<file path="src/rtl/led_event_timer.sv">
// led_event_timer: turns raw events into tick-timed LED enables and runs the maintenance press-and-hold FSM.
// Optional: define LED_EVT_STICKY_EN to latch channel 5 (fault) until clear_all or reset.

module led_event_timer #(
    parameter int TICK_DIV        = 10000000,
    parameter int HOLD_TICKS      = 10,
    parameter int MTNE_HOLD_TICKS = 15
) (
    input  logic       clock,
    input  logic       reset,
    input  logic [5:0] event_in,
    input  logic       clear_all,
    input  logic       mtne_btn,
    output logic [5:0] led_enable,
    output logic       mtne_mode,
    output logic       tick
);

    localparam int            CW       = $clog2(TICK_DIV);
    localparam logic [CW-1:0] DIV_LAST = CW'(TICK_DIV - 1);
    localparam logic [7:0]    HOLD_V   = 8'(HOLD_TICKS);
    localparam logic [7:0]    MTNE_V   = 8'(MTNE_HOLD_TICKS);
`ifdef LED_EVT_STICKY_EN
    localparam bit STICKY5 = 1'b1;
`else
    localparam bit STICKY5 = 1'b0;
`endif

    typedef enum logic [2:0] {
        S_IDLE,
        S_ARM,
        S_ON_HELD,
        S_ON,
        S_EXIT
    } mtne_state_t;

    logic [CW-1:0] pre_cnt;
    logic [5:0]    ev_s1;
    logic [5:0]    ev_s2;
    logic [5:0]    ev_s3;
    logic [5:0]    ev_edge;
    logic [1:0]    warm;
    logic          btn_s1;
    logic          btn;
    logic [7:0]    timer [6];
    logic [7:0]    hold_cnt;
    mtne_state_t   state;

    always_ff @(posedge clock or posedge reset) begin
        if (reset) begin
            pre_cnt <= '0;
        end else if (pre_cnt == DIV_LAST) begin
            pre_cnt <= '0;
        end else begin
            pre_cnt <= pre_cnt + 1'b1;
        end
    end

    assign tick = (pre_cnt == DIV_LAST);

    // warm gates edges until the history flop holds a real post-reset sample
    always_ff @(posedge clock or posedge reset) begin
        if (reset) begin
            ev_s1  <= '0;
            ev_s2  <= '0;
            ev_s3  <= '0;
            btn_s1 <= 1'b0;
            btn    <= 1'b0;
            warm   <= '0;
        end else begin
            ev_s1  <= event_in;
            ev_s2  <= ev_s1;
            ev_s3  <= ev_s2;
            btn_s1 <= mtne_btn;
            btn    <= btn_s1;
            if (warm != 2'd3) begin
                warm <= warm + 2'd1;
            end
        end
    end

    assign ev_edge = (warm == 2'd3) ? (ev_s2 & ~ev_s3) : 6'd0;

    always_ff @(posedge clock or posedge reset) begin
        if (reset) begin
            led_enable <= '0;
            for (int i = 0; i < 6; i++) begin
                timer[i] <= '0;
            end
        end else begin
            for (int i = 0; i < 6; i++) begin
                if (clear_all) begin
                    timer[i]      <= '0;
                    led_enable[i] <= 1'b0;
                end else if (ev_edge[i]) begin
                    timer[i]      <= HOLD_V;
                    led_enable[i] <= 1'b1;
                end else if (tick && timer[i] != 8'd0 && !(STICKY5 && i == 5)) begin
                    timer[i] <= timer[i] - 8'd1;
                    if (timer[i] == 8'd1) begin
                        led_enable[i] <= 1'b0;
                    end
                end
            end
        end
    end

    always_ff @(posedge clock or posedge reset) begin
        if (reset) begin
            state     <= S_IDLE;
            hold_cnt  <= '0;
            mtne_mode <= 1'b0;
        end else begin
            case (state)
                S_IDLE: begin
                    if (btn) begin
                        state    <= S_ARM;
                        hold_cnt <= '0;
                    end
                end
                S_ARM: begin
                    if (!btn) begin
                        state <= S_IDLE;
                    end else if (tick) begin
                        hold_cnt <= hold_cnt + 8'd1;
                        if (hold_cnt + 8'd1 == MTNE_V) begin
                            state     <= S_ON_HELD;
                            mtne_mode <= 1'b1;
                        end
                    end
                end
                S_ON_HELD: begin
                    if (!btn) begin
                        state <= S_ON;
                    end
                end
                S_ON: begin
                    if (btn) begin
                        state     <= S_EXIT;
                        mtne_mode <= 1'b0;
                    end
                end
                S_EXIT: begin
                    if (!btn) begin
                        state <= S_IDLE;
                    end
                end
                default: begin
                    state     <= S_IDLE;
                    mtne_mode <= 1'b0;
                end
            endcase
        end
    end

endmodule

</file>
<file path="config.mk">
export PLATFORM = ihp-sg13g2
export DESIGN_NAME = led_event_timer
export DESIGN_NICKNAME = d
export VERILOG_FILES = /design/src/rtl/led_event_timer.sv
export SDC_FILE = /design/constraint.sdc
export NUM_CORES = 1
export LEC_CHECK = 0
export ABC_AREA = 1
export ABC_CLOCK_PERIOD_IN_PS = 3600
export BUFFER_PORTS_ARGS = -buffer_cell sg13g2_buf_2
export CELL_PAD_IN_SITES_DETAIL_PLACEMENT = 0
export CELL_PAD_IN_SITES_GLOBAL_PLACEMENT = 1
export CORE_UTILIZATION = 35
export CTS_BUF_LIST = sg13g2_buf_16
export DETAILED_ROUTE_END_ITERATION = 10
export GPL_TIMING_DRIVEN = 0
export PLACE_DENSITY_LB_ADDON = 0.1
export REMOVE_ABC_BUFFERS = 1
export SYNTH_ARGS = -nofsm -noshare
export SYNTH_HDL_FRONTEND = slang
export SYNTH_SLANG_ARGS = --single-unit
</file>
<file path="constraint.sdc">
create_clock -name clock -period 3.6 [get_ports clock]
set_clock_uncertainty 0.15 [all_clocks]
set_input_delay 0.72 -clock clock [delete_from_list [all_inputs] [get_ports clock]]
set_output_delay 0.72 -clock clock [all_outputs]
set_load 0.005 [all_outputs]
</file>
<file path="ihp-sg13g2_excerpts/config.mk">
# From ihp-sg13g2/config.mk (excerpt)
# The design's config.mk overrides what is set with ?=.
export DONT_USE_CELLS += \
sg13g2_lgcp_1 \
sg13g2_sighold \
sg13g2_slgcp_1 \
sg13g2_dfrbp_2
export CORE_MARGIN ?= 17.5
export PLACE_DENSITY ?= 0.65
export MIN_ROUTING_LAYER    ?= Metal2
export MAX_ROUTING_LAYER    ?= Metal5
</file>
<file path="ihp-sg13g2_excerpts/tech.lef">
# From ihp-sg13g2/lef/sg13g2_tech.lef (excerpt)
LAYER Metal2
  TYPE ROUTING ;
  DIRECTION VERTICAL ;
  PITCH 0.48 ;
  WIDTH 0.20 ;
END Metal2
LAYER Metal3
  TYPE ROUTING ;
  DIRECTION HORIZONTAL ;
  PITCH 0.42 ;
  WIDTH 0.20 ;
END Metal3
LAYER Metal4
  TYPE ROUTING ;
  DIRECTION VERTICAL ;
  PITCH 0.48 ;
  WIDTH 0.20 ;
END Metal4
LAYER Metal5
  TYPE ROUTING ;
  DIRECTION HORIZONTAL ;
  PITCH 0.42 ;
  WIDTH 0.20 ;
END Metal5
# From ihp-sg13g2/lef/sg13g2_stdcell.lef (excerpt)
SITE CoreSite
  CLASS CORE ;
  SIZE 0.48 BY 3.78 ;
END CoreSite
</file>
<file path="ihp-sg13g2_excerpts/setRC.tcl">
# From ihp-sg13g2/setRC.tcl (excerpt)
# Resistance in kohm and capacitance in pF, per um of wire. Final timing uses extracted values instead.
set_layer_rc -layer Metal2 -resistance 2.53519E-03 -capacitance 1.69121E-04
set_layer_rc -layer Metal3 -resistance 1.54329E-03 -capacitance 1.82832E-04
set_layer_rc -layer Metal4 -resistance 6.31424E-04 -capacitance 1.66454E-04
set_layer_rc -layer Metal5 -resistance 6.84051E-04 -capacitance 8.57431E-05
set_wire_rc -signal -resistance 2.07259E-03 -capacitance 1.73072E-04
set_wire_rc -clock -resistance 2.48603E-03 -capacitance 1.44812E-04
</file>
<file path="ihp-sg13g2_excerpts/cells.lib">
/* Parts of the Liberty data used for synthesis and timing (excerpt, values as in the source). It
   holds, for a selection of cell families, the type with the most total area after synthesis (run
   1). Some cells of the worst setup path after layout (run 1) are included. Delay tables are given
   for some arcs of that path. Everything else is left out. */
/* ihp-sg13g2/lib/sg13g2_stdcell_typ_1p20V_25C.lib */
library (sg13g2_stdcell_typ_1p20V_25C) {
  delay_model : table_lookup;
  capacitive_load_unit (1,pf);
  leakage_power_unit : "1pW";
  time_unit : "1ns";
  voltage_unit : "1V";
  nom_temperature : 25;
  nom_voltage : 1.2;
  operating_conditions (sg13g2_stdcell_typ_1p20V_25C) {
    process : 1;
    temperature : 25;
    voltage : 1.2;
  }
  lu_table_template (TIMING_DELAY_7x7ds1) {
    variable_1 : input_net_transition;
    variable_2 : total_output_net_capacitance;
  }
  cell (sg13g2_dfrbpq_1) {
    area : 48.9888;
    cell_leakage_power : 510.516;
    pin (Q) {
      direction : "output";
      function : "IQ";
    }
    pin (CLK) {
      direction : "input";
      capacitance : 0.00276968;
      rise_capacitance : 0.00296935;
      fall_capacitance : 0.00253673;
    }
    pin (D) {
      direction : "input";
      capacitance : 0.00141962;
      rise_capacitance : 0.00140953;
      fall_capacitance : 0.00142972;
    }
    pin (RESET_B) {
      direction : "input";
      capacitance : 0.00508666;
      rise_capacitance : 0.00509659;
      fall_capacitance : 0.00507838;
    }
    ff (IQ,IQN) {
      clear : "RESET_B'";
      clocked_on : "CLK";
      next_state : "D";
    }
  }
  cell (sg13g2_inv_1) {
    area : 5.4432;
    cell_leakage_power : 63.0032;
    pin (Y) {
      direction : "output";
      function : "!(A)";
    }
    pin (A) {
      direction : "input";
      capacitance : 0.00286745;
      rise_capacitance : 0.0029192;
      fall_capacitance : 0.00281571;
    }
  }
  cell (sg13g2_nand2_1) {
    area : 7.2576;
    cell_leakage_power : 81.2456;
    pin (Y) {
      direction : "output";
      function : "!(A*B)";
    }
    pin (A) {
      direction : "input";
      capacitance : 0.00288593;
      rise_capacitance : 0.00292764;
      fall_capacitance : 0.00284422;
    }
    pin (B) {
      direction : "input";
      capacitance : 0.00297812;
      rise_capacitance : 0.00309603;
      fall_capacitance : 0.0028602;
    }
  }
  cell (sg13g2_nand4_1) {
    area : 10.8864;
    pin (Y) {
      direction : "output";
      function : "!(A*B*C*D)";
      timing () {
        related_pin : "A";
        timing_sense : negative_unate;
        timing_type : combinational;
        cell_fall (TIMING_DELAY_7x7ds1) {
          index_1 ("0.0186, 0.0966, 0.174, 0.3294, 0.6408, 1.263, 2.5074");
          index_2 ("0.001, 0.0234, 0.039, 0.0648, 0.108, 0.18, 0.3");
          values ( \
            "0.0571422, 0.23621, 0.358715, 0.560983, 0.899797, 1.46363, 2.40448", \
            "0.0832838, 0.269501, 0.392465, 0.595222, 0.934148, 1.49842, 2.43911", \
            "0.101703, 0.302745, 0.426483, 0.629321, 0.968394, 1.53301, 2.47339", \
            "0.128065, 0.362824, 0.492718, 0.69756, 1.03638, 1.60097, 2.54196", \
            "0.166688, 0.458366, 0.607765, 0.829731, 1.17673, 1.74079, 2.68016", \
            "0.222943, 0.598115, 0.783269, 1.04512, 1.43144, 2.02012, 2.9652", \
            "0.306275, 0.798252, 1.03454, 1.36326, 1.83016, 2.50546, 3.51282" \
          );
        }
      }
    }
    pin (A) {
      direction : "input";
      capacitance : 0.00287103;
      rise_capacitance : 0.00290247;
      fall_capacitance : 0.00283958;
    }
    pin (B) {
      direction : "input";
      capacitance : 0.00301034;
      rise_capacitance : 0.00310698;
      fall_capacitance : 0.00291369;
    }
    pin (C) {
      direction : "input";
      capacitance : 0.00302907;
      rise_capacitance : 0.00313842;
      fall_capacitance : 0.00291972;
    }
    pin (D) {
      direction : "input";
      capacitance : 0.00299934;
      rise_capacitance : 0.00312127;
      fall_capacitance : 0.00287742;
    }
  }
  cell (sg13g2_nor2_1) {
    area : 7.2576;
    cell_leakage_power : 82.9235;
    pin (Y) {
      direction : "output";
      function : "!(A+B)";
    }
    pin (A) {
      direction : "input";
      capacitance : 0.00304068;
      rise_capacitance : 0.00301218;
      fall_capacitance : 0.00306918;
    }
    pin (B) {
      direction : "input";
      capacitance : 0.00291906;
      rise_capacitance : 0.00299277;
      fall_capacitance : 0.00284534;
    }
  }
  cell (sg13g2_nor3_2) {
    area : 16.3296;
    pin (Y) {
      direction : "output";
      function : "!(A+B+C)";
      timing () {
        related_pin : "C";
        timing_sense : negative_unate;
        timing_type : combinational;
        cell_rise (TIMING_DELAY_7x7ds1) {
          index_1 ("0.0186, 0.0966, 0.174, 0.3294, 0.6408, 1.263, 2.5074");
          index_2 ("0.001, 0.0468, 0.078, 0.1296, 0.216, 0.36, 0.6");
          values ( \
            "0.0462979, 0.253526, 0.390759, 0.617562, 0.997037, 1.62928, 2.68308", \
            "0.0695274, 0.282839, 0.420789, 0.648393, 1.02916, 1.66096, 2.71514", \
            "0.0837911, 0.313448, 0.451341, 0.678827, 1.05892, 1.69223, 2.74592", \
            "0.103388, 0.372808, 0.514885, 0.74282, 1.1224, 1.75539, 2.80949", \
            "0.131708, 0.469908, 0.631673, 0.872589, 1.25616, 1.88833, 2.94145", \
            "0.171893, 0.606864, 0.806901, 1.08925, 1.50625, 2.1514, 3.20189", \
            "0.229713, 0.794729, 1.05377, 1.40776, 1.91268, 2.63493, 3.73142" \
          );
        }
      }
    }
    pin (A) {
      direction : "input";
      capacitance : 0.00575969;
      rise_capacitance : 0.00569391;
      fall_capacitance : 0.00582547;
    }
    pin (B) {
      direction : "input";
      capacitance : 0.0057518;
      rise_capacitance : 0.00575015;
      fall_capacitance : 0.00575344;
    }
    pin (C) {
      direction : "input";
      capacitance : 0.00557185;
      rise_capacitance : 0.00574315;
      fall_capacitance : 0.00540054;
    }
  }
  cell (sg13g2_o21ai_1) {
    area : 9.072;
    cell_leakage_power : 126.64;
    pin (Y) {
      direction : "output";
      function : "!((A1+A2)*B1)";
    }
    pin (A1) {
      direction : "input";
      capacitance : 0.00337155;
      rise_capacitance : 0.00346418;
      fall_capacitance : 0.00327892;
    }
    pin (A2) {
      direction : "input";
      capacitance : 0.0033406;
      rise_capacitance : 0.00352754;
      fall_capacitance : 0.00315366;
    }
    pin (B1) {
      direction : "input";
      capacitance : 0.00320963;
      rise_capacitance : 0.00329962;
      fall_capacitance : 0.00311964;
    }
  }
}
</file>
The excerpt's cells in the synthesized netlist (run 1):

Cells by type
* dfrbpq_1: number 112, total area 5486.7 sq um
* nor2_1: number 80, total area 580.6 sq um
* inv_1: number 103, total area 560.6 sq um
* nand2_1: number 65, total area 471.7 sq um
* o21ai_1: number 47, total area 426.4 sq um
* nand4_1: number 8, total area 87.1 sq um
* nor3_2: number 4, total area 65.3 sq um
* types not in the excerpt (20): number 185, total area 1950.4 sq um
* all cells: number 604, total area 9628.9 sq um

Slew, load and delay along the final worst setup path (run 1):

Loads are pin plus wire capacitance. Wire resistance can move a delay away from a plain table lookup.

* path type: reg-to-output
* clock arrival at the launching flip-flop: 0.2144 ns

Arc by arc
* dfrbpq_1: arc CLK to Q, edge in and out rise to rise, wire delay to the input 0.0000 ns, slew at the input 0.0255 ns, fanout 3, load capacitance 0.0179 pF, arc delay 0.2088 ns, arrival at the output 0.4232 ns
* nand2_2: arc A to Y, edge in and out rise to fall, wire delay to the input 0.0002 ns, slew at the input 0.0806 ns, fanout 3, load capacitance 0.0167 pF, arc delay 0.0843 ns, arrival at the output 0.5077 ns
* nor3_2: arc C to Y, edge in and out fall to rise, wire delay to the input 0.0002 ns, slew at the input 0.0683 ns, fanout 5, load capacitance 0.0219 pF, arc delay 0.1573 ns, arrival at the output 0.6652 ns
* nand4_1: arc A to Y, edge in and out rise to fall, wire delay to the input 0.0002 ns, slew at the input 0.1696 ns, fanout 4, load capacitance 0.0270 pF, arc delay 0.3292 ns, arrival at the output 0.9946 ns
* nor2_1: arc A to Y, edge in and out fall to rise, wire delay to the input 0.0006 ns, slew at the input 0.3233 ns, fanout 3, load capacitance 0.0306 pF, arc delay 0.3218 ns, arrival at the output 1.3170 ns
* buf_1: arc A to X, edge in and out rise to rise, wire delay to the input 0.0004 ns, slew at the input 0.2862 ns, fanout 8, load capacitance 0.0872 pF, arc delay 0.3690 ns, arrival at the output 1.6864 ns
* buf_2: arc A to X, edge in and out rise to rise, wire delay to the input 0.0014 ns, slew at the input 0.3582 ns, fanout 1, load capacitance 0.0077 pF, arc delay 0.1686 ns, arrival at the output 1.8564 ns

* data arrival time: 1.8565 ns
* required time: 2.7300 ns
* path slack: 0.8735 ns

==> summary.md, run 1 <==
| Metric | Value |
|---|---|
| Run status | `complete, but fails checks` |
| Violated checks | `fanout limit` |
| Post-route ant nets | `0` |
| Num CTS Buffers | `17` |
| Area of the die | `~40000 um2` |
| Worst relative slew slack | `85.26%` |
| Core area | `26920 um2` |
| Drt wl/cell | `22.49 um` |
| Metal4 wire length | `about 99 um` |
| Unrepaired setup endpoints after global routing | `no` |
| Uppermost layer routed | `Metal4` |
| Hold violation total from the final report | `0` |
| # IOs | `18` |
| Total GRT Usage | `about 5.3%` |
| Design area | `roughly 11000 um2` |
| CTS Hold Bufs | `0` |
| 1st-iter DRT viols | `around 190` |
| Ys Warns | `1` |
| Root Driver | `buf_16` |
| Vias per std cell | `around 6.0` |
| Initial antenna violation count | `0` |
| Clock slew at reported path FFs | `about 0.030 ns` |
| Yosys top cell by area | `dfrbpq_1` |
| Fin Setup TNS | `0 ns` |
| Layout area overhead | `10.87%` |
| Tightest Pin Transition | `approximately 0.37 ns` |
| Hold Path Class | `flop to flop` |
| Die H | `200.9 um` |
| Pins over their fanout limit | `1` |
| Maximum vdd drop | `approximately 7.7 mV` |
| WL final | `approximately 15 mm` |
| Syn Area/Cell | `between 15 and 20 um2` |
| Sink Count | `approximately 110` |
| Switching Fraction | `around 17%` |
| Port bufs | `17` |
| Routability cong. | `0.4741` |
| Crit start category | `flop` |
| Worst Setup End Kind | `primary output` |
| DP Wirelength | `11.06 mm` |
| FMAX | `approximately 370 MHz` |
| Commonest cells after routing, fill and taps aside | `112 x dfrbpq_1, 103 x inv_1, 80 x nor2_1, 65 x nand2_1, 47 x o21ai_1` |
| Critical Path RT | `between 2 and 3 ns` |
| Max Cap Violations | `0` |
| CTS tree | `built` |
| Routed wl Metal3 | `6.886 mm` |
| Netlist cell types | `27` |
| Setup CP Type | `flop to primary output` |
| Drt pass-1 iters | `4` |
| Commonest non-fill, non-tap cell in the layout | `dfrbpq_1` |
| Largest family of logic cells by synthesized area | `simple AND/OR/NAND/NOR gates` |
| NumNets Final | `approximately 670` |
| Share of layout cells above drive strength 1 | `6.849%` |
| WHS | `around 0.041 ns` |
| CP max FO | `8` |
| Die Width | `~200 um` |
| Net Sw Power | `around 520 uW` |
| Vias in the first global route | `between 4000 and 5000` |
| Final Setup Violations | `0` |
| Via Count | `approximately 3900` |
| Pwr dens | `~280 nW/um2` |
| Post-synthesis simple-gate area fraction | `a little under a quarter` |
| Number of gates resized after CTS | `0` |
| Post-synthesis compound-gate area fraction | `approximately 8%` |
| Share of the synthesized netlist area taken by xor and xnor gates | `4.372%` |
| Pint | `between 2000 and 3000 uW` |
| LEAKAGE | `~1.1 uW` |
| Register area share after synthesis | `56.98%` |
| #FFs+latches synth | `between 100 and 150` |
| Htree depth | `4` |
| Mapped Area | `between 9000 and 10000 um2` |
| Post-synthesis cell count | `604` |
| DRC viols | `0` |
| Cell Area, Placed | `about 10000 um2` |
| Multiplexer share of the synthesized area | `0%` |
| Well-Tap Cells | `0` |
| Slew Limit Fails | `0` |
| Ranking of synthesized cells by area | `dfrbpq_1 57%, nor2_1 6.0%, inv_1 5.8%` |
| Crit path DAT | `around 1.9 ns` |
| Combinational power share | `7.8%` |
| ANT cells | `0` |
| Post-CTS setup buffers | `0` |
| Post-synth top area share | `56.98%` |
| Crit share post-route | `roughly three quarters` |
| Synth Flop Type | `dfrbpq_1` |
| Pin count of the biggest net entering global routing | `17` |
| Row cnt | `43` |
| Routed Metal2 length | `between 7 and 8 mm` |
| Clock Latency Late Sink | `0.22 ns` |
| Initial Utilization | `between 30% and 40%` |
| Post-layout min period | `between 2 and 3 ns` |
| Total power | `just over 3000 uW` |
| First-pass GRT wire length | `roughly 25 mm` |
| Seq pwr share | `58.4%` |
| Clock network power share | `around a third` |
| Clock buffer depth | `2` |
| Grt total ovfl | `0` |
metrics by stage:
step | std cells | setup slack, ns | util (%)
finish | 657 | 0.8735 | 39.66
global route | 657 | 0.6420 | 39.66
CTS | 657 | 0.7619 | 39.66
detailed placement | 640 | 0.9857 | 36.80
global placement | 615 | -0.2762 | 36.12
floorplan | 598 | 0.6002 | -
synthesized netlist by cell type, drive strengths merged (6+ instances only):
cell,count
xnor2,23
nor4,15
nand4,8
nor3,28
nand3b,12
nor2b,8
xor2,6
inv,105
dfrbpq,112
nand2,68
nor2,82
a21oi,32
nand3,37
o21ai,47
buf,6
worst paths after layout:
kind	from	to	slack (ns)	cells after the start
worst min-delay path	ev_s1[1]$_DFF_PP0_	ev_s2[1]$_DFF_PP0_	0.04	0
min in group asynchronous	reset	timer[3]$_DFFE_PP0P_	0.79	3
worst max-delay path	pre_cnt[0]$_DFF_PP0_	tick	0.87	6
max in group asynchronous	reset	ev_s2[1]$_DFF_PP0_	1.68	6
worst min register to register	ev_s1[1]$_DFF_PP0_	ev_s2[1]$_DFF_PP0_	0.04	0
worst max register to register	pre_cnt[0]$_DFF_PP0_	hold_cnt[4]$_DFFE_PP0P_	1.08	13
area by class of cell:
type / count / area [um2]
Inverter: 105 / 586.1
Sequential cell: 112 / 5487
Clock buffer: 17 / 771.1
Multi-Input combinational cell: 381 / 3496
Fill cell: 1688 / 16240
Timing Repair Buffer: 42 / 335.7
state kept, by name (all words and copies together), names as in the netlist:
register / flops
btn_s1: 1
mtne_mode: 1
ev_s3: 6
warm: 2
ev_s2: 6
pre_cnt: 24
hold_cnt: 8
btn: 1
led_enable: 6
timer: 48
ev_s1: 6
state: 3
power groups by stage:
stage | Combinational (uW) | Clock, uW | Sequential [uW]
2_1_floorplan | 178 | 0 | 1780
3_3_place_gp | 228 | 0 | 1790
3_5_place_dp | 239 | 0 | 1780
4_1_cts | 240 | 1050 | 1770
5_1_grt | 271 | 1090 | 1770
6_report | 237 | 1020 | 1770
routing by layer:
metal | global-route usage [%] | vias to the layer above
Metal2 | 12.53 | 1763
Metal1 | - | 2160
Metal4 | 0 | 0
Metal3 | 9.010 | 26
Metal5 | 0 | -
critical path: stages (launching register included):
cell and delay (ns):
dfrbpq_1 0.21, nand2_2 0.08, nor3_2 0.16, nand4_1 0.33
nor2_1 0.32, buf_1 0.37, buf_2 0.17
cell families after synthesis:
group,Yosys count
xor+xnor,29
buf+inv,111
compound gates,85
simple gates,267
flops,112
(Power assumes the default switching activity.)
==> inputs of run 2 (changes only) <==
ABC_CLOCK_PERIOD_IN_PS = 2600   (was 3600)
clock period = 2.6 ns   (was 3.6 ns; I/O delays follow)
==> summary.md, run 2 (same netlist as run 1, synthesis figures left out) <==
| Metric | Value |
|---|---|
| Run status | `complete, but fails checks` |
| Violated checks | `fanout limit` |
| Cell Area, Placed | `9905 um2 (unchanged)` |
| Pin count of the biggest net entering global routing | `17 (unchanged)` |
| Worst relative slew slack | `85.27% (about the same)` |
| Area of the die | `40350 um2 (unchanged)` |
| Commonest non-fill, non-tap cell in the layout | `dfrbpq_1` |
| Vias in the first global route | `4286 (+0.047%)` |
| Clock buffer depth | `2 (unchanged)` |
| Placed instance count | `640 (unchanged)` |
| Post-route ant nets | `0 (unchanged)` |
| Biggest regs | `timer (48), pre_cnt (24), hold_cnt (8)` |
| Clock Latency Late Sink | `0.22 ns (about the same)` |
| Setup CP Type | `flop to primary output` |
| Grt Metal4 use | `0% (unchanged)` |
| Max FFs per register | `48 (unchanged)` |
| Via Count | `3943 (-0.15%)` |
| Core area | `26920 um2 (unchanged)` |
| LEAKAGE | `1.062 uW (about the same)` |
| Tightest Pin Transition | `0.3694 ns (-0.00009942 ns)` |
| Routed wl Metal3 | `6.873 mm (-0.19%)` |
| WL final | `14.75 mm (-0.18%)` |
| Num CTS Buffers | `17 (unchanged)` |
| Row cnt | `43 (unchanged)` |
| Fill cell count | `1686 (-0.12%)` |
| Sink Count | `112 (unchanged)` |
| Commonest cells after routing, fill and taps aside | `112 x dfrbpq_1, 103 x inv_1, 79 x nor2_1, 65 x nand2_1, 47 x o21ai_1` |
| Share of layout cells above drive strength 1 | `7.154% (+0.30 points)` |
| WHS | `0.04101 ns (-0.00008200 ns)` |
| Routed Metal2 length | `7.788 mm (about the same)` |
| Total GRT Usage | `5.302% (about the same)` |
| CTS Hold Bufs | `0 (unchanged)` |
| Maximum vdd drop | `10.71 mV (+38%)` |
| Critical Path RT | `1.93 ns (-0.80 ns)` |
| Final Setup Violations | `0 (unchanged)` |
| Register bank with the most flops | `timer` |
| Pins over their fanout limit | `1 (unchanged)` |
| Post-layout min period | `around 2.3 ns` |
| Initial antenna violation count | `0 (unchanged)` |
| Clock slew at reported path FFs | `0.03 ns (about the same)` |
| Root Driver | `buf_16` |
| Crit share post-route | `88.36%` |
| DRC viols | `0 (unchanged)` |
| CP max FO | `8 (unchanged)` |
| First-pass GRT wire length | `24.87 mm (about the same)` |
| Metal4 wire length | `87 um (-12%)` |
| Register Area | `5487 um2 (unchanged)` |
| Vias per std cell | `6.002 (-0.15%)` |
| DP Wirelength | `11.06 mm (unchanged)` |
| CTS tree | `built` |
| Hold Path Class | `flop to flop` |
| Hold violation total from the final report | `0 (unchanged)` |
| Unrepaired setup endpoints after global routing | `no` |
| Drt pass-1 iters | `4 (unchanged)` |
| Crit start category | `flop` |
| Die Width | `200.9 um (unchanged)` |
| Port bufs | `17 (unchanged)` |
| Crit path DAT | `1.63 ns (-0.23 ns)` |
| Total power | `4189 uW (+38%)` |
| Layout area overhead | `10.93% (about the same)` |
| Htree depth | `4 (unchanged)` |
| Post-CTS setup buffers | `0 (unchanged)` |
| Well-Tap Cells | `0 (unchanged)` |
| Die H | `200.9 um (unchanged)` |
| ANT cells | `0 (unchanged)` |
| Routability cong. | `0.4741 (unchanged)` |
| Metal2 usage | `12.52% (about the same)` |
| Initial Utilization | `35.77% (unchanged)` |
| # IOs | `18 (unchanged)` |
| 1st-iter DRT viols | `199 (+5.3%)` |
| Finished Layout Cells | `657 (unchanged)` |
| Metal3 GRT Util | `9.010% (unchanged)` |
| NumNets Final | `669 (unchanged)` |
| Design area | `10680 um2 (about the same)` |
| FMAX | `435.3 MHz` |
| Multi-input gate area | `3500 um2 (+0.10%)` |
| Drt wl/cell | `22.45 um (-0.18%)` |
| Worst Setup End Kind | `primary output` |
| Gr busiest metal | `Metal2` |
| Pwr dens | `392.2 nW/um2 (+38%)` |
| Slew Limit Fails | `0 (unchanged)` |
| Grt total ovfl | `0 (unchanged)` |
| Max Cap Violations | `0 (unchanged)` |
==> run 2: layout make-up <==
type	instances	share of cell area [%]
inverter	105	5.487
clock buffer	17	7.219
multi-input combinational	381	32.77
sequential	112	51.37
timing repair buffer	42	3.159
==> run 2: stage by stage <==
step	util [%]	TNS, ns	setup slack (ns)
final	39.68	0	0.3026
after global routing	39.68	0	0.05065
after CTS	39.67	0	0.1109
after detailed placement	36.80	-0.01493	-0.01434
after global placement	36.12	-117.98	-1.076
after floorplan	-	-22.38	-0.1998
==> run 2: what timing repair did <==
item	CTS	global route
endpoints found under the setup margin	3	5
endpoints found under the hold margin	0	0
resized for setup	1	1
==> run 2: final timing paths <==
path,start,end,slack (ns),cells after the start
min in group asynchronous,reset,timer[3]$_DFFE_PP0P_,0.59,3
worst max-delay path,pre_cnt[0]$_DFF_PP0_,tick,0.30,6
worst min register to register,ev_s1[1]$_DFF_PP0_,ev_s2[1]$_DFF_PP0_,0.04,0
worst max register to register,pre_cnt[0]$_DFF_PP0_,hold_cnt[4]$_DFFE_PP0P_,0.30,13
max in group asynchronous,reset,ev_s2[1]$_DFF_PP0_,0.88,6
worst min-delay path,ev_s1[1]$_DFF_PP0_,ev_s2[1]$_DFF_PP0_,0.04,0
==> run 2: metal layers <==
| metal | part of all wire (%) | vias to the layer above |
|---|---|---|
| Metal5 | 0 | - |
| Metal1 | - | 2162 |
| Metal4 | 0.59 | 0 |
| Metal3 | 47 | 28 |
| Metal2 | 53 | 1753 |
==> run 2: power by group <==
group          total (uW)  switching, uW  internal (uW)
clock network        1420            471            943
registers            2450           31.8           2410
logic                 328            215            113
==> run 2: critical path: stages, from the launching register on <==
cell and delay, ns:
dfrbpq_1 0.21, nand2_2 0.08, nor3_2 0.16, nand4_1 0.35
nor2_2 0.23, buf_2 0.25, buf_2 0.13
==> inputs of run 3 (changes only) <==
--- a/config.mk
+++ b/config.mk
@@ -12,3 +12,3 @@
 export CELL_PAD_IN_SITES_GLOBAL_PLACEMENT = 1
-export CORE_UTILIZATION = 35
+export CORE_UTILIZATION = 49
 export CTS_BUF_LIST = sg13g2_buf_16
@@ -18,2 +18,3 @@
 export REMOVE_ABC_BUFFERS = 1
+export SLEW_MARGIN = 5
 export SYNTH_ARGS = -nofsm -noshare
--- a/constraint.sdc
+++ b/constraint.sdc
@@ -4,2 +4,2 @@
 set_output_delay 0.52 -clock clock [all_outputs]
-set_load 0.005 [all_outputs]
+set_load 0.01 [all_outputs]
==> summary.md, run 3 (same netlist as run 1, synthesis figures left out) <==
| Metric | Value |
|---|---|
| NumNets Final | `668 (-0.15%)` |
| Clock Latency Late Sink | `0.21 ns (about the same)` |
| Die H | `175.2 um (-13%)` |
| Commonest cells after routing, fill and taps aside | `112 x dfrbpq_1, 103 x inv_1, 80 x nor2_1, 65 x nand2_1, 47 x o21ai_1` |
| Fill cell count | `1024 (-39%)` |
| Worst Setup End Kind | `primary output` |
| CP Buf/Inv Count | `2 (unchanged)` |
| Cell Area, Placed | `9898 um2 (about the same)` |
| Worst Reg-to-Reg Cells | `12 (-1)` |
| Via Count | `3946 (+0.076%)` |
| Fin Setup TNS | `0 ns (unchanged)` |
| ANT cells | `0 (unchanged)` |
| Slew Limit Fails | `0 (unchanged)` |
| Post-layout min period | `2.322 ns (+0.02441 ns)` |
| # IOs | `18 (unchanged)` |
| Pin count of the biggest net entering global routing | `17 (unchanged)` |
| Pins over their fanout limit | `1 (unchanged)` |
| Die Width | `175.2 um (-13%)` |
| Max FFs per register | `48 (unchanged)` |
| Run status | `complete, but fails checks` |
| 1st-iter DRT viols | `180 (-9.5%)` |
| DRC viols | `0 (unchanged)` |
| Post-CTS setup buffers | `0 (unchanged)` |
| CP max-delay cell | `nand4_1` |
| Routability cong. | `0.4656 (-1.8%)` |
| Total power | `4190 uW (about the same)` |
| Crit-path cells | `nand2_2 > nor3_2 > nand4_1 > nor2_1 > buf_2 > buf_2` |
| Reg2Reg Launch Point | `pre_cnt[0]$_DFF_PP0_` |
| Crit share post-route | `89.30% (+0.94 points)` |
| Grt total ovfl | `0 (unchanged)` |
| Drt pass-1 iters | `4 (unchanged)` |
| CP max stage delay | `0.30 ns (-0.05 ns)` |
| Biggest regs | `timer (48), pre_cnt (24), hold_cnt (8)` |
| Setup CP Type | `flop to primary output` |
| Commonest non-fill, non-tap cell in the layout | `dfrbpq_1` |
| Net Sw Power | `718.2 uW (about the same)` |
| Tightest Pin Transition | `0.3642 ns (-0.005256 ns)` |
| Seq pwr share | `58.4% (about the same)` |
| Switching Fraction | `17.14% (about the same)` |
| Clock network power share | `33.6% (-0.2 points)` |
| Place WS | `0.1269 ns (+0.1413 ns)` |
| Hold path start | `ev_s1[1]$_DFF_PP0_` |
| Well-Tap Cells | `0 (unchanged)` |
| Total GRT Usage | `6.472% (+1.2 points)` |
| Final Setup Violations | `0 (unchanged)` |
| Area of the die | `30690 um2 (-24%)` |
| Most frequent CP cell | `buf_2` |
| Hold violation total from the final report | `0 (unchanged)` |
| Pwr dens | `392.6 nW/um2 (+0.11%)` |
| LEAKAGE | `0.5764 uW (-46%)` |
| Layout area overhead | `10.82%` |
| Unrepaired setup endpoints after global routing | `no` |
| CTS Hold Bufs | `0 (unchanged)` |
| Finished Layout Cells | `656 (-0.15%)` |
| Port bufs | `17 (unchanged)` |
| Core area | `19010 um2 (-29%)` |
| CP max FO | `8 (unchanged)` |
| Sink Count | `112 (unchanged)` |
| Critical Path RT | `1.93 ns (about the same)` |
| Maximum vdd drop | `3.878 mV (-64%)` |
| Placed instance count | `639 (-0.16%)` |
| FMAX | `430.7 MHz (-1.1%)` |
| DP Wirelength | `10.65 mm (-3.7%)` |
| Vias per std cell | `6.015 (+0.23%)` |
| Clock slew at reported path FFs | `0.03 ns (about the same)` |
| Htree depth | `4 (unchanged)` |
| Max Cap Violations | `0 (unchanged)` |
| R2R setup slack | `0.33 ns (+0.03 ns)` |
| Combinational power share | `8.0% (+0.2 points)` |
| CTS tree | `built` |
| Worst Hold End | `ev_s2[1]$_DFF_PP0_` |
| Violated checks | `fanout limit` |
| WL final | `14.15 mm (-4.1%)` |
| Hold path depth | `0 (unchanged)` |
| Number of gates resized after CTS | `0 (-1)` |
| Share of layout cells above drive strength 1 | `7.012% (-0.14 points)` |
| Family with the most delay on the worst path | `simple AND/OR/NAND/NOR gates` |
| End of the worst register-to-register path | `hold_cnt[5]$_DFFE_PP0P_` |
| Design area | `10670 um2 (-0.10%)` |
| Num CTS Buffers | `17 (unchanged)` |
| Post-route ant nets | `0 (unchanged)` |
| Worst relative slew slack | `85.48% (+0.21 points)` |
| Drt wl/cell | `21.56 um (-4.0%)` |
| Initial antenna violation count | `0 (unchanged)` |
| Hold Path Class | `flop to flop` |
| Initial Utilization | `50.66% (+15 points)` |
| Register bank with the most flops | `timer` |
| Setup ws final | `0.2782 ns (-0.02441 ns)` |
| Pint | `3471 uW (about the same)` |
| Row cnt | `36 (-16%)` |
| Clock buffer depth | `2 (unchanged)` |
| Vias in the first global route | `4027 (-6.0%)` |
| Crit path DAT | `1.65 ns (+0.02 ns)` |
| Root Driver | `buf_16` |
| First-pass GRT wire length | `23.49 mm (-5.5%)` |
| Crit start category | `flop` |
==> run 3: changes by cell type in the layout (fill, tap and decap cells not counted), sizes merged <==
cell and delta:
buf -1
==> run 3: per-stage QoR <==
stage               utilization (%)  hold slack (ns)
floorplan                         -          0.03358
global placement              51.15          0.03377
detailed placement            52.07          0.03477
CTS                           56.13          0.04221
global route                  56.14          0.04429
finish                        56.14          0.04168
==> run 3: power by group through the flow <==
stage	combinational (uW)	clock, uW	sequential, uW
after floorplan	247	0	2470
after global placement	309	0	2480
after detailed placement	335	0	2460
after CTS	340	1430	2440
after global routing	383	1490	2450
final	337	1410	2450
==> run 3: worst max path at each step <==
stage	start	end	slack (ns)	cells past startpoint
final	pre_cnt[0]$_DFF_PP0_	tick	0.28	6
after detailed placement	pre_cnt[0]$_DFF_PP0_	hold_cnt[4]$_DFFE_PP0P_	0.13	12
after global placement	reset	pre_cnt[6]$_DFF_PP0_	-0.98	2
after floorplan	reset	btn$_DFF_PP0_	-0.20	1
after CTS	pre_cnt[0]$_DFF_PP0_	tick	0.04	6
after global routing	pre_cnt[0]$_DFF_PP0_	tick	0.1	6
==> run 3: per-layer routing <==
layer	global-route usage (%)	wire (um)	up-vias
Metal5	0	0	-
Metal4	0	177	0
Metal1	-	-	2148
Metal3	10.33	6200	48
Metal2	16.20	7766	1750
==> run 3: final cells by class <==
cell class,count,area (um2),area share [%]
Clock buffer,17,771.1,7.227
Inverter,105,586.1,5.492
Multi-Input combinational cell,381,3496,32.77
Sequential cell,112,5487,51.42
Timing Repair Buffer,41,330.2,3.095
